<file path="config.mk">
export PLATFORM = asap7
export DESIGN_NAME = matmul_4x4_stream_adapter
export DESIGN_NICKNAME = d
export VERILOG_FILES = /design/src/rtl/matmul_4x4_stream_adapter.sv
export SDC_FILE = /design/constraint.sdc
export NUM_CORES = 1
export LEC_CHECK = 0
export BUFFER_PORTS_ARGS = -buffer_cell BUFx3_ASAP7_75t_R
export CAP_MARGIN = 20
export CORE_MARGIN = 3
export CORE_UTILIZATION = 43
export CORNER = WC
export DETAILED_ROUTE_END_ITERATION = 12
export PLACE_DENSITY = 0.72
export SETUP_SLACK_MARGIN = 20.0
export SLEW_MARGIN = 15
export SYNTH_ARGS = -nofsm -noshare
export SYNTH_HDL_FRONTEND = slang
export SYNTH_SLANG_ARGS = --single-unit
</file>
<file path="constraint.sdc">
# times in ps, capacitances in fF
create_clock -name clk -period 3150 [get_ports clk]
set_input_delay 0 -clock clk [delete_from_list [all_inputs] [get_ports clk]]
set_output_delay 0 -clock clk [all_outputs]
set_load 10 [all_outputs]
</file>
<file path="src/rtl/matmul_4x4_stream_adapter.sv">
// matmul_4x4_stream_adapter
// Collects 32 signed operands (A row-major, then B row-major) from an input
// stream into registered 4x4 arrays for an external combinational multiplier.
// After MM_LAT cycles it captures the 4x4 product and streams the 16 results
// out row-major. Load and drain never overlap: LOAD -> WAIT -> DRAIN -> LOAD.
//
// Handshake rule for both streams: a transfer happens on a rising edge where
// valid && ready. valid never depends on ready. While a result is stalled
// (out_valid && !out_ready), out_valid, out_data and out_last hold stable.
module matmul_4x4_stream_adapter #(
    parameter int w      = 8,
    parameter int MM_LAT = 1
) (
    input  logic             clk,
    input  logic             rst,
    input  logic             in_valid,
    output logic             in_ready,
    input  logic [w-1:0]     in_data,
    output logic [w-1:0]     mm_a [0:3][0:3],
    output logic [w-1:0]     mm_b [0:3][0:3],
    input  logic [2*w+1:0]   mm_c [0:3][0:3],
    output logic             out_valid,
    input  logic             out_ready,
    output logic [2*w+1:0]   out_data,
    output logic             out_last,
    output logic             busy
);

    localparam logic [1:0] ST_LOAD  = 2'd0;
    localparam logic [1:0] ST_WAIT  = 2'd1;
    localparam logic [1:0] ST_DRAIN = 2'd2;

    // Wait count value on which the multiplier result is captured.
    localparam logic [7:0] WAIT_LAST = 8'(MM_LAT - 1);

    logic [1:0]     state_q, state_d;
    logic [4:0]     load_cnt_q, load_cnt_d;
    logic [7:0]     wait_cnt_q, wait_cnt_d;
    logic [3:0]     idx_q, idx_d;
    logic [w-1:0]   a_q [0:3][0:3];
    logic [w-1:0]   a_d [0:3][0:3];
    logic [w-1:0]   b_q [0:3][0:3];
    logic [w-1:0]   b_d [0:3][0:3];
    logic [2*w+1:0] res_q [0:3][0:3];
    logic [2*w+1:0] res_d [0:3][0:3];
    logic           in_fire;
    logic           out_fire;

    assign mm_a = a_q;
    assign mm_b = b_q;

    // Stream status and result selection, all decoded from registered state
    always_comb begin
        in_ready  = (state_q == ST_LOAD);
        out_valid = (state_q == ST_DRAIN);
        in_fire   = in_valid && (state_q == ST_LOAD);
        out_fire  = out_ready && (state_q == ST_DRAIN);
        out_data  = (state_q == ST_DRAIN) ? res_q[idx_q[3:2]][idx_q[1:0]] : '0;
        out_last  = (state_q == ST_DRAIN) && (idx_q == 4'd15);
        busy      = !((state_q == ST_LOAD) && (load_cnt_q == 5'd0));
    end

    // Next-state logic: operand deserialisation, latency wait, capture, drain
    always_comb begin
        state_d    = state_q;
        load_cnt_d = load_cnt_q;
        wait_cnt_d = wait_cnt_q;
        idx_d      = idx_q;
        a_d        = a_q;
        b_d        = b_q;
        res_d      = res_q;
        case (state_q)
            ST_LOAD: begin
                if (in_fire) begin
                    // bit 4 selects A/B, bits [3:2] the row, bits [1:0] the column
                    if (!load_cnt_q[4]) begin
                        a_d[load_cnt_q[3:2]][load_cnt_q[1:0]] = in_data;
                    end else begin
                        b_d[load_cnt_q[3:2]][load_cnt_q[1:0]] = in_data;
                    end
                    // 31 + 1 wraps to 0, ready for the next matrix pair
                    load_cnt_d = load_cnt_q + 5'd1;
                    if (load_cnt_q == 5'd31) begin
                        state_d    = ST_WAIT;
                        wait_cnt_d = 8'd0;
                    end
                end
            end
            ST_WAIT: begin
                if (wait_cnt_q == WAIT_LAST) begin
                    res_d   = mm_c;
                    state_d = ST_DRAIN;
                    idx_d   = 4'd0;
                end else begin
                    wait_cnt_d = wait_cnt_q + 8'd1;
                end
            end
            ST_DRAIN: begin
                if (out_fire) begin
                    idx_d = idx_q + 4'd1;
                    if (idx_q == 4'd15) begin
                        state_d = ST_LOAD;
                    end
                end
            end
            default: begin
                state_d = ST_LOAD;
            end
        endcase
    end

    // State registers with asynchronous reset to an empty, idle adapter
    always_ff @(posedge clk or posedge rst) begin
        if (rst) begin
            state_q    <= ST_LOAD;
            load_cnt_q <= 5'd0;
            wait_cnt_q <= 8'd0;
            idx_q      <= 4'd0;
            for (int i = 0; i < 4; i++) begin
                for (int j = 0; j < 4; j++) begin
                    a_q[i][j]   <= '0;
                    b_q[i][j]   <= '0;
                    res_q[i][j] <= '0;
                end
            end
        end else begin
            state_q    <= state_d;
            load_cnt_q <= load_cnt_d;
            wait_cnt_q <= wait_cnt_d;
            idx_q      <= idx_d;
            a_q        <= a_d;
            b_q        <= b_d;
            res_q      <= res_d;
        end
    end

endmodule

</file>
Yosys cells after proc, flatten, opt, wreduce, memory -nomap -nowiden
Cells that the tools add are included.
{"block": "word_totals", "regBits": 563}
{"block": "op_classes", "addsub": 3, "magnitude_cmp": 6, "eq_ne": 10, "n_mux": 26, "bitwise_logic": 5, "n_reduce_logical": 19}
{"cell": "$bwmux 128", "n": 2}
{"cell": "$bmux 72 s2", "n": 1}
{"cell": "$mux 72", "n": 2}
{"cell": "$demux 32 s2", "n": 1}
{"cell": "$mux 18", "n": 3}
{"cell": "$bmux 18 s2", "n": 1}
{"cell": "$mux 32", "n": 1}
{"cell": "$mux 8", "n": 4}
{"cell": "$demux 8 s2", "n": 1}
{"cell": "$pmux 8 s2", "n": 1}
{"cell": "$ge 3x3->1 const B", "n": 4}
{"cell": "$not 2->3", "n": 4}
{"cell": "$mux 2", "n": 5}
{"cell": "$reduce_and 3->1", "n": 3}
{"cell": "$add 8x1->8 const B", "n": 1}
{"cell": "$logic_not 8->1", "n": 1}
{"cell": "$mux 4", "n": 2}
{"cell": "$ne 2x1->1 const B", "n": 4}
{"cell": "$pmux 4 s2", "n": 1}
{"cell": "$logic_and 1x1->1", "n": 6}
{"cell": "$lt 3x1->1 const B", "n": 2}
{"cell": "$pmux 2 s3", "n": 1}
{"cell": "$add 5x1->5 const B", "n": 1}
{"cell": "$eq 5x5->1 const B", "n": 1}
{"cell": "13 further kinds", "n": 16}

Depth between registers and ports, before layout
Gate-level depths: netlist of the first run.
{"block": "logic_depth", "word_depth": 8, "depth_mapped": 8}

Worst setup path after synthesis of the first run
Ideal clock, no wire load.
{"block": "synth_path", "path_type": "flip-flop to output port", "start": "reg idx_q[3]", "end": "out out_data[10]", "t_arrival_ps": 430.8, "path_slack_ps": 2719.2, "path_stages_with_launch": 8, "path_cell_list": "DFFASRHQNx1 INVx1 BUFx2 BUFx2 OA211x2 OR3x1 AND3x1 AO21x1"}
{"block": "synth_between", "elab_chain_len": 8}
{"item": "start, declared", "line_no": "39", "text": "logic [3:0] idx_q, idx_d;"}
{"item": "start signal, assigned", "line_no": "130", "text": "idx_q <= idx_d;"}
{"item": "$not 2->3 (implied by the code)", "line_no": "58", "text": "out_data = (state_q == ST_DRAIN) ? res_q[idx_q[3:2]][idx_q[1:0]] : '0;"}
{"item": "$bmux 72 s2", "line_no": "58"}
{"item": "$mux 72 (implied by the code) (2 in a row)", "line_no": "58"}
{"item": "$bmux 18 s2", "line_no": "58"}
{"item": "$mux 18 (implied by the code) (2 in a row)", "line_no": "58"}
{"item": "$mux 18", "line_no": "58"}
{"item": "end, declared", "line_no": "24", "text": "output logic [2*w+1:0] out_data,"}
No other way between the ends. The select of a mux whose other input is x is not followed.

Worst setup path in the final report of the first run
{"block": "layout_path", "start": "reg state_q[0]", "end": "reg res_q[175] (netlist bit)"}
{"block": "layout_between", "elab_chain_len": 2}
{"item": "start, declared", "line_no": "36", "text": "logic [1:0] state_q, state_d;"}
{"item": "start signal, assigned", "line_no": "127", "text": "state_q <= state_d;"}
{"item": "$eq 2x1->1", "line_no": "72", "text": "case (state_q)"}
{"item": "$reduce_and 2->1 (no line)"}
{"item": "end signal, assigned", "line_no": "133", "text": "res_q <= res_d;"}
{"item": "end, declared", "line_no": "44", "text": "logic [2*w+1:0] res_q [0:3][0:3];"}
No other way between the ends.
A chain may end at the register's enable or synchronous reset.

==> summary.txt, run 1 <==
Run status
  – Status: finished clean

Clock tree
  – Longest Clk Path Bufs: 3
  – CTS Buf Count: 35
  – TritonCTS clock tree: done
  – Worst-Skew Late Latency: 139 ps
  – Post-CTS Setup Repair Bufs: 0
  – Hold-fix buffers, CTS: between 800 and 900
  – Reg clk slew, reported paths: 28 ps
  – Sink Count: 563
  – Root Driver: BUFx8
  – CTS H-Tree Depth: 2

Global route
  – Global-route wire length before repair: 19200 um
  – Vias in the first global route: 30048
  – Total grt overflow: 0
  – Gr usage total: 0.116
  – Largest net degree at the start of global routing: 106

Synthesis
  – Dominant cell type by area after synthesis: DFFASRHQNx1
  – Cell count after synthesis: 2785
  – Post-synthesis cell type count: 30
  – Yosys warns: 1
  – Sequential fraction of the synthesis area: 0.530
  – Mean Syn Cell Area: 0.145 um^2
  – Mapped Area: about 400 um^2
  – Flops & latches, synth: 563
  – Largest cells by area after synthesis: DFFASRHQNx1 (53%), OA21x2 (14%), NAND2x1 (10%), AO21x1 (5.9%), INVx1 (4.5%)
  – Yosys top cell area share: 0.530

Critical path
  – CP delay by family, top: buffers and inverters
  – Crit. path cell count: 9
  – CP max stage cell: DFFASRHQNx1
  – CP Max Fanout: 70
  – Worst Reg2Reg Path Length in Cells: 9
  – Setup crit start kind: flip-flop
  – Data arrival, critical path: 948 ps
  – Critical path endpoint category: flip-flop
  – Cell mode on critical path: BUFx5
  – Ordered list of cells on the worst path: INVx1 > AND2x2 > NAND2x2 > BUFx12 > BUFx10 > BUFx5 > BUFx5 > OA21x2 > BUFx2
  – Req. time, crit path: 3245 ps
  – WP buf/inv: 6
  – Crit Path Category: reg2reg
  – Slowest cell delay on critical path: 137 ps

Placed design
  – DP Worst Slack: 2254 ps
  – Inst Count DP: 4011
  – Port Buffers: 577
  – RePlAce Congestion: a little under 0.6
  – DP HPWL: 9590 um

Detailed routing
  – WL/cell: 2.82 um
  – Antenna viol nets, final: 0
  – WL final: 15300 um
  – 1st-pass router iterations: 4
  – DR top layer: M6
  – DR WL M3: 7400 um
  – Routed vias: between 30000 and 40000
  – M2 WL: 4310 um
  – Drt via density: 6.98
  – First DRT Iteration DRCs: just over 900
  – DRC viols: 0
  – M4 WL: about 2700 um

Min path
  – Worst Hold Class: in2reg
  – Hold depth: 6

Floorplan
  – I/O Pins: 578
  – Die Footprint: 1340 um^2
  – Total core area: around 900 um^2
  – Initial core utilization: 0.436
  – Die height: 36.6 um
  – Die Wd: 36.6 um
  – Row cnt: 112

Final layout
  – Post-layout util: 0.635
  – Post-route insts no fill: roughly 5400
  – NumNets Final: 5437
  – Synth-to-layout area growth: 45.7%
  – # diodes: 0
  – Share of layout cells above drive strength 1: 0.536

Timing
  – TNS Setup: 0 ps
  – Crit path time final: 854 ps
  – Max-Slew Margin vs Limit: 0.0985
  – RSZ-0062 raised after global routing: no
  – FMAX: 1170 MHz
  – Final Cycle Share: 0.271
  – Hold Violations, Final: 0
  – Layout Skew: 18.0 ps
  – Final Setup Violations: 0
  – Max-slew violations: 0
  – Slew @ Worst Pin: between 200 and 300 ps
  – PnR worst setup slack: 2296 ps
  – Hold_ws: 4.01 ps

Power and ir drop
  – Sw Ratio: 0.284
  – Clock power share: 0.470
  – Combinational share of power: 0.152
  – Power Density: approximately 480 nW/um^2
  – Int Power: 0.000192 W
  – Peak supply drop: 0.000347 V
  – LEAKAGE: approximately 7900 nW
  – Register share of total power: 0.378
  – NetSw: 0.0000792 W

Run
  – Total of max-cap violations: 0
## final timing paths
path | end | slack (ps) | start
worst max-delay path | res_q[175] | 2296 | state_q[0]
min in group asynchronous | res_q[273] | 22 | rst
max in group asynchronous | res_q[88] | 2599 | rst
worst max register to register | res_q[175] | 2296 | state_q[0]
worst min register to register | mm_a[90] | 102 | mm_a[90]
worst min-delay path | res_q[66] | 4 | mm_c[66]
## sequential cells by signal, indices dropped and copies added, names as in the netlist
register,cells
res_q,288
idx_q,4
mm_b,128
load_cnt_q,5
wait_cnt_q,8
mm_a,128
state_q,2
## logic make-up after synthesis
family	share of synthesized area
buffers and inverters	0.0914
and+or+nand+nor	0.135
xor gates and xnor gates	0.00319
DFF	0.530
AOI/OAI and AO/OA	0.240
other	0.000109
## layout by cell type, fill, tap and decap left out, drive strengths merged
| cell | Yosys | routed |
|---|---|---|
| BUF | 222 | 2026 |
| DFFASRHQN | 563 | 563 |
| TIEHI | 1 | 563 |
| OA21 | 546 | 546 |
| NAND2 | 463 | 463 |
| INV | 417 | 427 |
| AO21 | 270 | 270 |
| OA211 | 144 | 144 |
| OR3 | 59 | 59 |
| AND3 | 29 | 29 |
| OR4 | 22 | 22 |
| AND2 | 15 | 15 |
| OR2 | 7 | 7 |
| AND4 | 4 | 4 |
| NOR2 | 4 | 4 |
| XOR2 | 4 | 4 |
| XNOR2 | 4 | 4 |
| OR5 | 3 | 3 |
| OAI21 | 2 | 2 |
| AND5 | 2 | 2 |
| NAND3 | 1 | 1 |
| NOR3 | 1 | 1 |
| AO22 | 1 | 1 |
| AOI21 | 1 | 1 |
| CKINVDC | 0 | 1 |
## Yosys cell counts
master       number
AND2x2           15
AND3x1           28
AND3x4            1
AND4x1            4
AND5x1            1
AND5x2            1
AO21x1          270
AO22x1            1
AOI21x1           1
BUFx2           153
BUFx3            45
BUFx4f            2
BUFx6f           22
DFFASRHQNx1     563
INVx1           415
INVx2             2
NAND2x1         463
NAND3x1           1
NOR2x1            4
NOR3x2            1
OA211x2         144
OA21x2          546
OAI21x1           2
OR2x2             7
OR3x1            59
OR4x1            22
OR5x1             3
TIEHIx1           1
XNOR2x2           4
XOR2x2            4
## worst reg2reg max path, stage by stage, from the launching register on
cell and delay (ps):
DFFASRHQNx1 137, INVx1 53, AND2x2 102, NAND2x2 54, BUFx12 52, BUFx10 53, BUFx5 90, BUFx5 147
OA21x2 98, BUFx2 27
## stage by stage
stage	power, W	area (um^2)
after global routing	0.000285	587
after floorplan	0.000122	427
final	0.000279	587
after global placement	0.000129	470
after detailed placement	0.000129	470
after CTS	0.000268	544
## power groups by stage
| stage | Combinational [W] | Clock (W) | Sequential, W |
|---|---|---|---|
| after floorplan | 0.0000111 | 0 | 0.000111 |
| after global placement | 0.0000206 | 0 | 0.000108 |
| after detailed placement | 0.0000206 | 0 | 0.000108 |
| after CTS | 0.0000313 | 0.000131 | 0.000106 |
| after global routing | 0.0000438 | 0.000136 | 0.000105 |
| final | 0.0000424 | 0.000131 | 0.000106 |
## cell type report
class                           count  area [um^2]
Clock buffer                       51         13.0
Clock inverter                     11         1.34
Fill cell                        4170          338
Inverter                          417         18.4
Multi-Input combinational cell   1582          152
Sequential cell                   563          213
Tap cell                          281         8.19
Tie cell                          563         24.6
Timing Repair Buffer             1975          155
## layer usage
metal | global-route usage | vias up
M4 | 0.0712 | 594
M7 | 0 | -
M1 | - | 13144
M2 | 0.238 | 20413
M5 | 0.0341 | 24
M3 | 0.228 | 3831
M6 | 0 | 0
Power figures use the tool's default switching activity.
==> run 2: changes to the inputs <==
==> constraint.sdc (replaced) <==
# times in ps, capacitances in fF
create_clock -name clk -period 880 [get_ports clk]
set_input_delay 0 -clock clk [delete_from_list [all_inputs] [get_ports clk]]
set_output_delay 0 -clock clk [all_outputs]
set_load 10 [all_outputs]
==> summary.txt, run 2 (synthesis results as in run 1) <==
Run status
  – Status: finished, violations left
  – Failing checks: max-slew violations

Final layout
  – Synth-to-layout area growth: 45.9%
  – Commonest non-fill, non-tap cell in the layout: BUFx2
  – Most flops, register: res_q
  – Multi-input gate area: 152 um^2
  – Register Area: 213 um^2
  – NumNets Final: approximately 5500
  – # diodes: 0
  – Most frequent cells in the layout: BUFx2 (1396), BUFx3 (584), DFFASRHQNx1 (563), TIEHIx1 (563), OA21x2 (546)
  – Filler cell count: 4096
  – Max FFs per register: 288
  – Share of layout cells above drive strength 1: 0.537

Global route
  – Vias in the first global route: just over 30000
  – Largest net degree at the start of global routing: between 90 and 100
  – Gr usage total: 0.117
  – Global-route wire length before repair: between 15000 and 20000 um
  – Total grt overflow: 0

Clock tree
  – Post-CTS Setup Repair Bufs: 0
  – TritonCTS clock tree: done
  – Reg clk slew, reported paths: 24 ps
  – Hold-fix buffers, CTS: about 800
  – Longest Clk Path Bufs: 3
  – Worst-Skew Late Latency: between 100 and 150 ps
  – CTS Buf Count: 35
  – CTS H-Tree Depth: 2
  – Sink Count: approximately 560
  – Root Driver: BUFx8

Floorplan
  – Die Wd: roughly 37 um
  – Initial core utilization: 0.436
  – Row cnt: 112
  – Die Footprint: 1340 um^2
  – Die height: 36.6 um
  – I/O Pins: 578
  – Total core area: about 920 um^2

Critical path
  – R2R Path Start: state_q[0]
  – Critical path endpoint category: output pin
  – Worst Setup SP: idx_q[0]
  – CP Max Fanout: 21
  – Req. time, crit path: 880 ps
  – Setup crit start kind: flip-flop
  – Data arrival, critical path: 756 ps
  – Crit Path Category: reg2out

Placed design
  – Port Buffers: 577
  – DP HPWL: 9620 um
  – RePlAce Congestion: 0.605

Detailed routing
  – Drt via density: 7.03
  – Antenna viol nets, final: 0
  – First DRT Iteration DRCs: 1048
  – WL final: 15500 um
  – DRC viols: 0
  – WL/cell: 2.85 um
  – 1st-pass router iterations: 4
  – Routed vias: 38410

Timing
  – Max-slew violations: 24
  – FMAX: 1320 MHz
  – Layout Skew: around 15 ps
  – Final Setup Violations: 0
  – Crit path time final: 756 ps
  – Slew @ Worst Pin: ~330 ps
  – Hold Violations, Final: 0
  – Final Cycle Share: 0.859
  – Max-Slew Margin vs Limit: -0.0320
  – TNS Setup: 0 ps
  – Hold_ws: 6.71 ps
  – RSZ-0062 raised after global routing: no

Power and ir drop
  – Power Density: 1670 nW/um^2
  – Clock power share: 0.481
  – Register share of total power: 0.381
  – Int Power: around 0.00069 W
  – Sw Ratio: 0.293
  – NetSw: 0.000288 W
  – LEAKAGE: approximately 7900 nW
  – Final Total Pwr: 0.000984 W
  – Combinational share of power: 0.138
  – Peak supply drop: approximately 0.0011 V

Run
  – Total of max-cap violations: 0

Min path
  – Min-Delay Startpoint: mm_c[201]
  – Worst Hold Class: in2reg
## run 2: cell type report
type | count | area share
Clock buffer | 49 | 0.0218
Clock inverter | 14 | 0.00399
Inverter | 417 | 0.0315
Multi-Input combinational cell | 1582 | 0.259
Sequential cell | 563 | 0.363
Tap cell | 281 | 0.0139
Tie cell | 563 | 0.0419
Timing Repair Buffer | 1992 | 0.264
## run 2: worst max-delay path, cell delays in order (launching register included)
cell	delay (ps)
DFFASRHQNx1	157
INVx2	103
AND2x2	93
OA211x2	84
OR4x1	70
AO21x1	48
BUFx3	53
## run 2: worst paths after layout
path | endpoint | slack, ps | cells after the start
max in group asynchronous | mm_a[49] | 622 | 7
worst max-delay path | out_data[8] | 124 | 6
worst min-delay path | res_q[201] | 7 | 6
worst min register to register | mm_a[92] | 103 | 2
min in group asynchronous | mm_b[74] | 8 | 6
worst max register to register | res_q[141] | 163 | 7
## run 2: layer usage
metal / vias to the layer above / GRT usage / routed length (um)
M1: 13179 / - / -
M2: 20558 / 0.238 / 4350
M6: 4 / 0 / 6
M3: 4025 / 0.228 / 7440
M5: 12 / 0.0407 / 1070
M7: - / 0 / 6
M4: 632 / 0.0689 / 2680
## run 2: stage by stage
| stage | setup slack, ps | instances | instance area, um^2 | utilization |
|---|---|---|---|---|
| after floorplan | 205 | 3347 | 427 | - |
| after global placement | 266 | 4017 | 471 | 0.510 |
| after detailed placement | 257 | 4017 | 471 | 0.510 |
| after CTS | 128 | 4897 | 546 | 0.590 |
| after global routing | 107 | 5461 | 588 | 0.636 |
| final | 124 | 5461 | 588 | 0.636 |
## run 2: power groups by stage
stage	sequential [W]	combinational, W	clock (W)
after global placement	0.000384	0.0000624	0
after CTS	0.000375	0.0000978	0.000472
after floorplan	0.000386	0.0000298	0
final	0.000375	0.000136	0.000473
after global routing	0.000374	0.000141	0.000491
after detailed placement	0.000384	0.0000623	0
==> run 3: changes to the inputs <==
==> constraint.sdc (replaced) <==
# times in ps, capacitances in fF
create_clock -name clk -period 880 [get_ports clk]
set_input_delay 0 -clock clk [delete_from_list [all_inputs] [get_ports clk]]
set_output_delay 0 -clock clk [all_outputs]
set_load 5 [all_outputs]
==> summary.txt, run 3 (synthesis results as in run 1) <==
Run status
  – Status: finished clean

Detailed routing
  – First DRT Iteration DRCs: between 900 and 1000
  – Antenna viol nets, final: 0
  – 1st-pass router iterations: 6
  – WL final: 15300 um
  – Routed vias: 37971
  – DRC viols: 0
  – Drt via density: 7.00
  – WL/cell: roughly 2.8 um

Power and ir drop
  – Int Power: a little under 0.0007 W
  – Power Density: 1670 nW/um^2
  – LEAKAGE: 7890 nW
  – Clock power share: 0.479
  – Peak supply drop: about 0.0012 V
  – Sw Ratio: 0.286
  – Register share of total power: 0.384
  – NetSw: between 0.0002 and 0.0003 W
  – Combinational share of power: 0.137

Min path
  – Worst Hold Class: in2reg
  – Min-Delay Startpoint: mm_c[273]
  – Hold depth: 6
  – Hold endpoint: res_q[273]

Clock tree
  – Post-CTS Setup Repair Bufs: 0
  – CTS H-Tree Depth: 2
  – CTS Buf Count: 35
  – Reg clk slew, reported paths: 24 ps
  – Hold-fix buffers, CTS: 817
  – Longest Clk Path Bufs: 3
  – Worst-Skew Late Latency: 135 ps
  – Sink Count: 563
  – Root Driver: BUFx8
  – TritonCTS clock tree: done

Critical path
  – R2r endpoint: res_q[169]
  – Worst Reg2Reg Path Length in Cells: 7
  – R2R Path Start: state_q[0]
  – Crit Path Category: reg2out
  – Reg2Reg Setup Slack: 151 ps
  – Data arrival, critical path: ~780 ps
  – Critical path endpoint category: output pin
  – Setup crit start kind: flip-flop
  – Req. time, crit path: 880 ps
  – CP Max Fanout: 58

Floorplan
  – Total core area: 924 um^2
  – Die Wd: about 37 um
  – Die Footprint: 1340 um^2
  – Row cnt: 112
  – Die height: 36.6 um
  – Initial core utilization: 0.436
  – I/O Pins: a little under 600

Timing
  – Max-slew violations: 0
  – Crit path time final: 778 ps
  – FMAX: 1290 MHz
  – Final Setup Violations: 0
  – Hold Violations, Final: 0
  – Slew @ Worst Pin: 272 ps
  – TNS Setup: 0 ps
  – Max-Slew Margin vs Limit: 0.149
  – RSZ-0062 raised after global routing: no
  – PnR worst setup slack: 102 ps
  – Final Cycle Share: 0.884
  – Layout Skew: around 13 ps

Placed design
  – DP HPWL: between 9000 and 10000 um
  – DP Worst Slack: around 240 ps
  – RePlAce Congestion: 0.594
  – Port Buffers: 577

Final layout
  – Most frequent cells in the layout: BUFx2 (1362), BUFx3 (580), DFFASRHQNx1 (563), TIEHIx1 (563), OA21x2 (546)
  – Commonest non-fill, non-tap cell in the layout: BUFx2
  – Max FFs per register: 288
  – # diodes: 0
  – Share of layout cells above drive strength 1: 0.534
  – NumNets Final: around 5400
  – Most flops, register: res_q
  – Synth-to-layout area growth: 45.2%

Global route
  – Gr usage total: 0.116
  – Total grt overflow: 0
  – Largest net degree at the start of global routing: 105
  – Vias in the first global route: about 30000
  – Global-route wire length before repair: 19200 um

Run
  – Total of max-cap violations: 0
## run 3: changes by cell type in the layout (fill, tap and decap cells not counted)
| cell | change |
|---|---|
| CKINVDCx5p33 | -1 |
| INVx4 | -2 |
| BUFx2 | -34 |
| BUFx16f | +3 |
| BUFx24 | -1 |
| INVx5 | -2 |
| BUFx8 | +5 |
| BUFx5 | +4 |
| BUFx3 | -4 |
| BUFx10 | -3 |
| CKINVDCx6p67 | -2 |
## run 3: worst max-delay path: stages (launching register included)
cell and delay [ps]:
DFFASRHQNx1 164, INVx4 132, BUFx2 107, NAND2x1 23, OA211x2 57, OR4x1 63
AO21x1 42, BUFx3 41
## run 3: area by class of cell
cell class	instances	area, um^2
Clock buffer	55	13.3
Clock inverter	7	0.948
Fill cell	4184	340
Inverter	417	18.5
Multi-Input combinational cell	1582	152
Sequential cell	563	213
Tap cell	281	8.19
Tie cell	563	24.6
Timing Repair Buffer	1956	153
## run 3: power groups by stage
| stage | Clock (W) | Sequential (W) | Combinational [W] |
|---|---|---|---|
| 2_1_floorplan | 0 | 0.000386 | 0.0000298 |
| 3_3_place_gp | 0 | 0.000384 | 0.0000618 |
| 3_5_place_dp | 0 | 0.000384 | 0.0000618 |
| 4_1_cts | 0.000465 | 0.000375 | 0.0000974 |
| 5_1_grt | 0.000484 | 0.000374 | 0.000138 |
| 6_report | 0.000468 | 0.000375 | 0.000133 |
## run 3: per-layer routing
| layer | track usage | vias up | wire length [um] |
|---|---|---|---|
| M1 | - | 13106 | - |
| M2 | 0.237 | 20426 | 4270 |
| M3 | 0.229 | 3852 | 7350 |
| M4 | 0.0692 | 557 | 2690 |
| M5 | 0.0361 | 26 | 949 |
| M6 | 0 | 4 | 10 |
| M7 | 0 | - | 1 |
## run 3: worst max-delay path by stage
stage | start | to | slack (ps) | cells past startpoint
6_report | idx_q[2] | out_data[6] | 102 | 7
3_5_place_dp | state_q[0] | res_q[230] | 238 | 6
3_3_place_gp | state_q[0] | res_q[223] | 245 | 6
2_1_floorplan | rst | idx_q[0] | 205 | 1
5_1_grt | idx_q[2] | out_data[6] | 80 | 7
4_1_cts | idx_q[2] | out_data[14] | 107 | 7
## run 3: per-stage QoR
step           cells  hold WS, ps   util  power, W  area (um^2)
2_1_floorplan   3347         14.8      -  0.000416          427
3_3_place_gp    4016         32.0  0.510  0.000445          471
3_5_place_dp    4016         32.7  0.510  0.000445          471
4_1_cts         4895         -104  0.590  0.000938          545
5_1_grt         5424        -1.86  0.633  0.000997          585
6_report        5424         1.88  0.633  0.000976          585
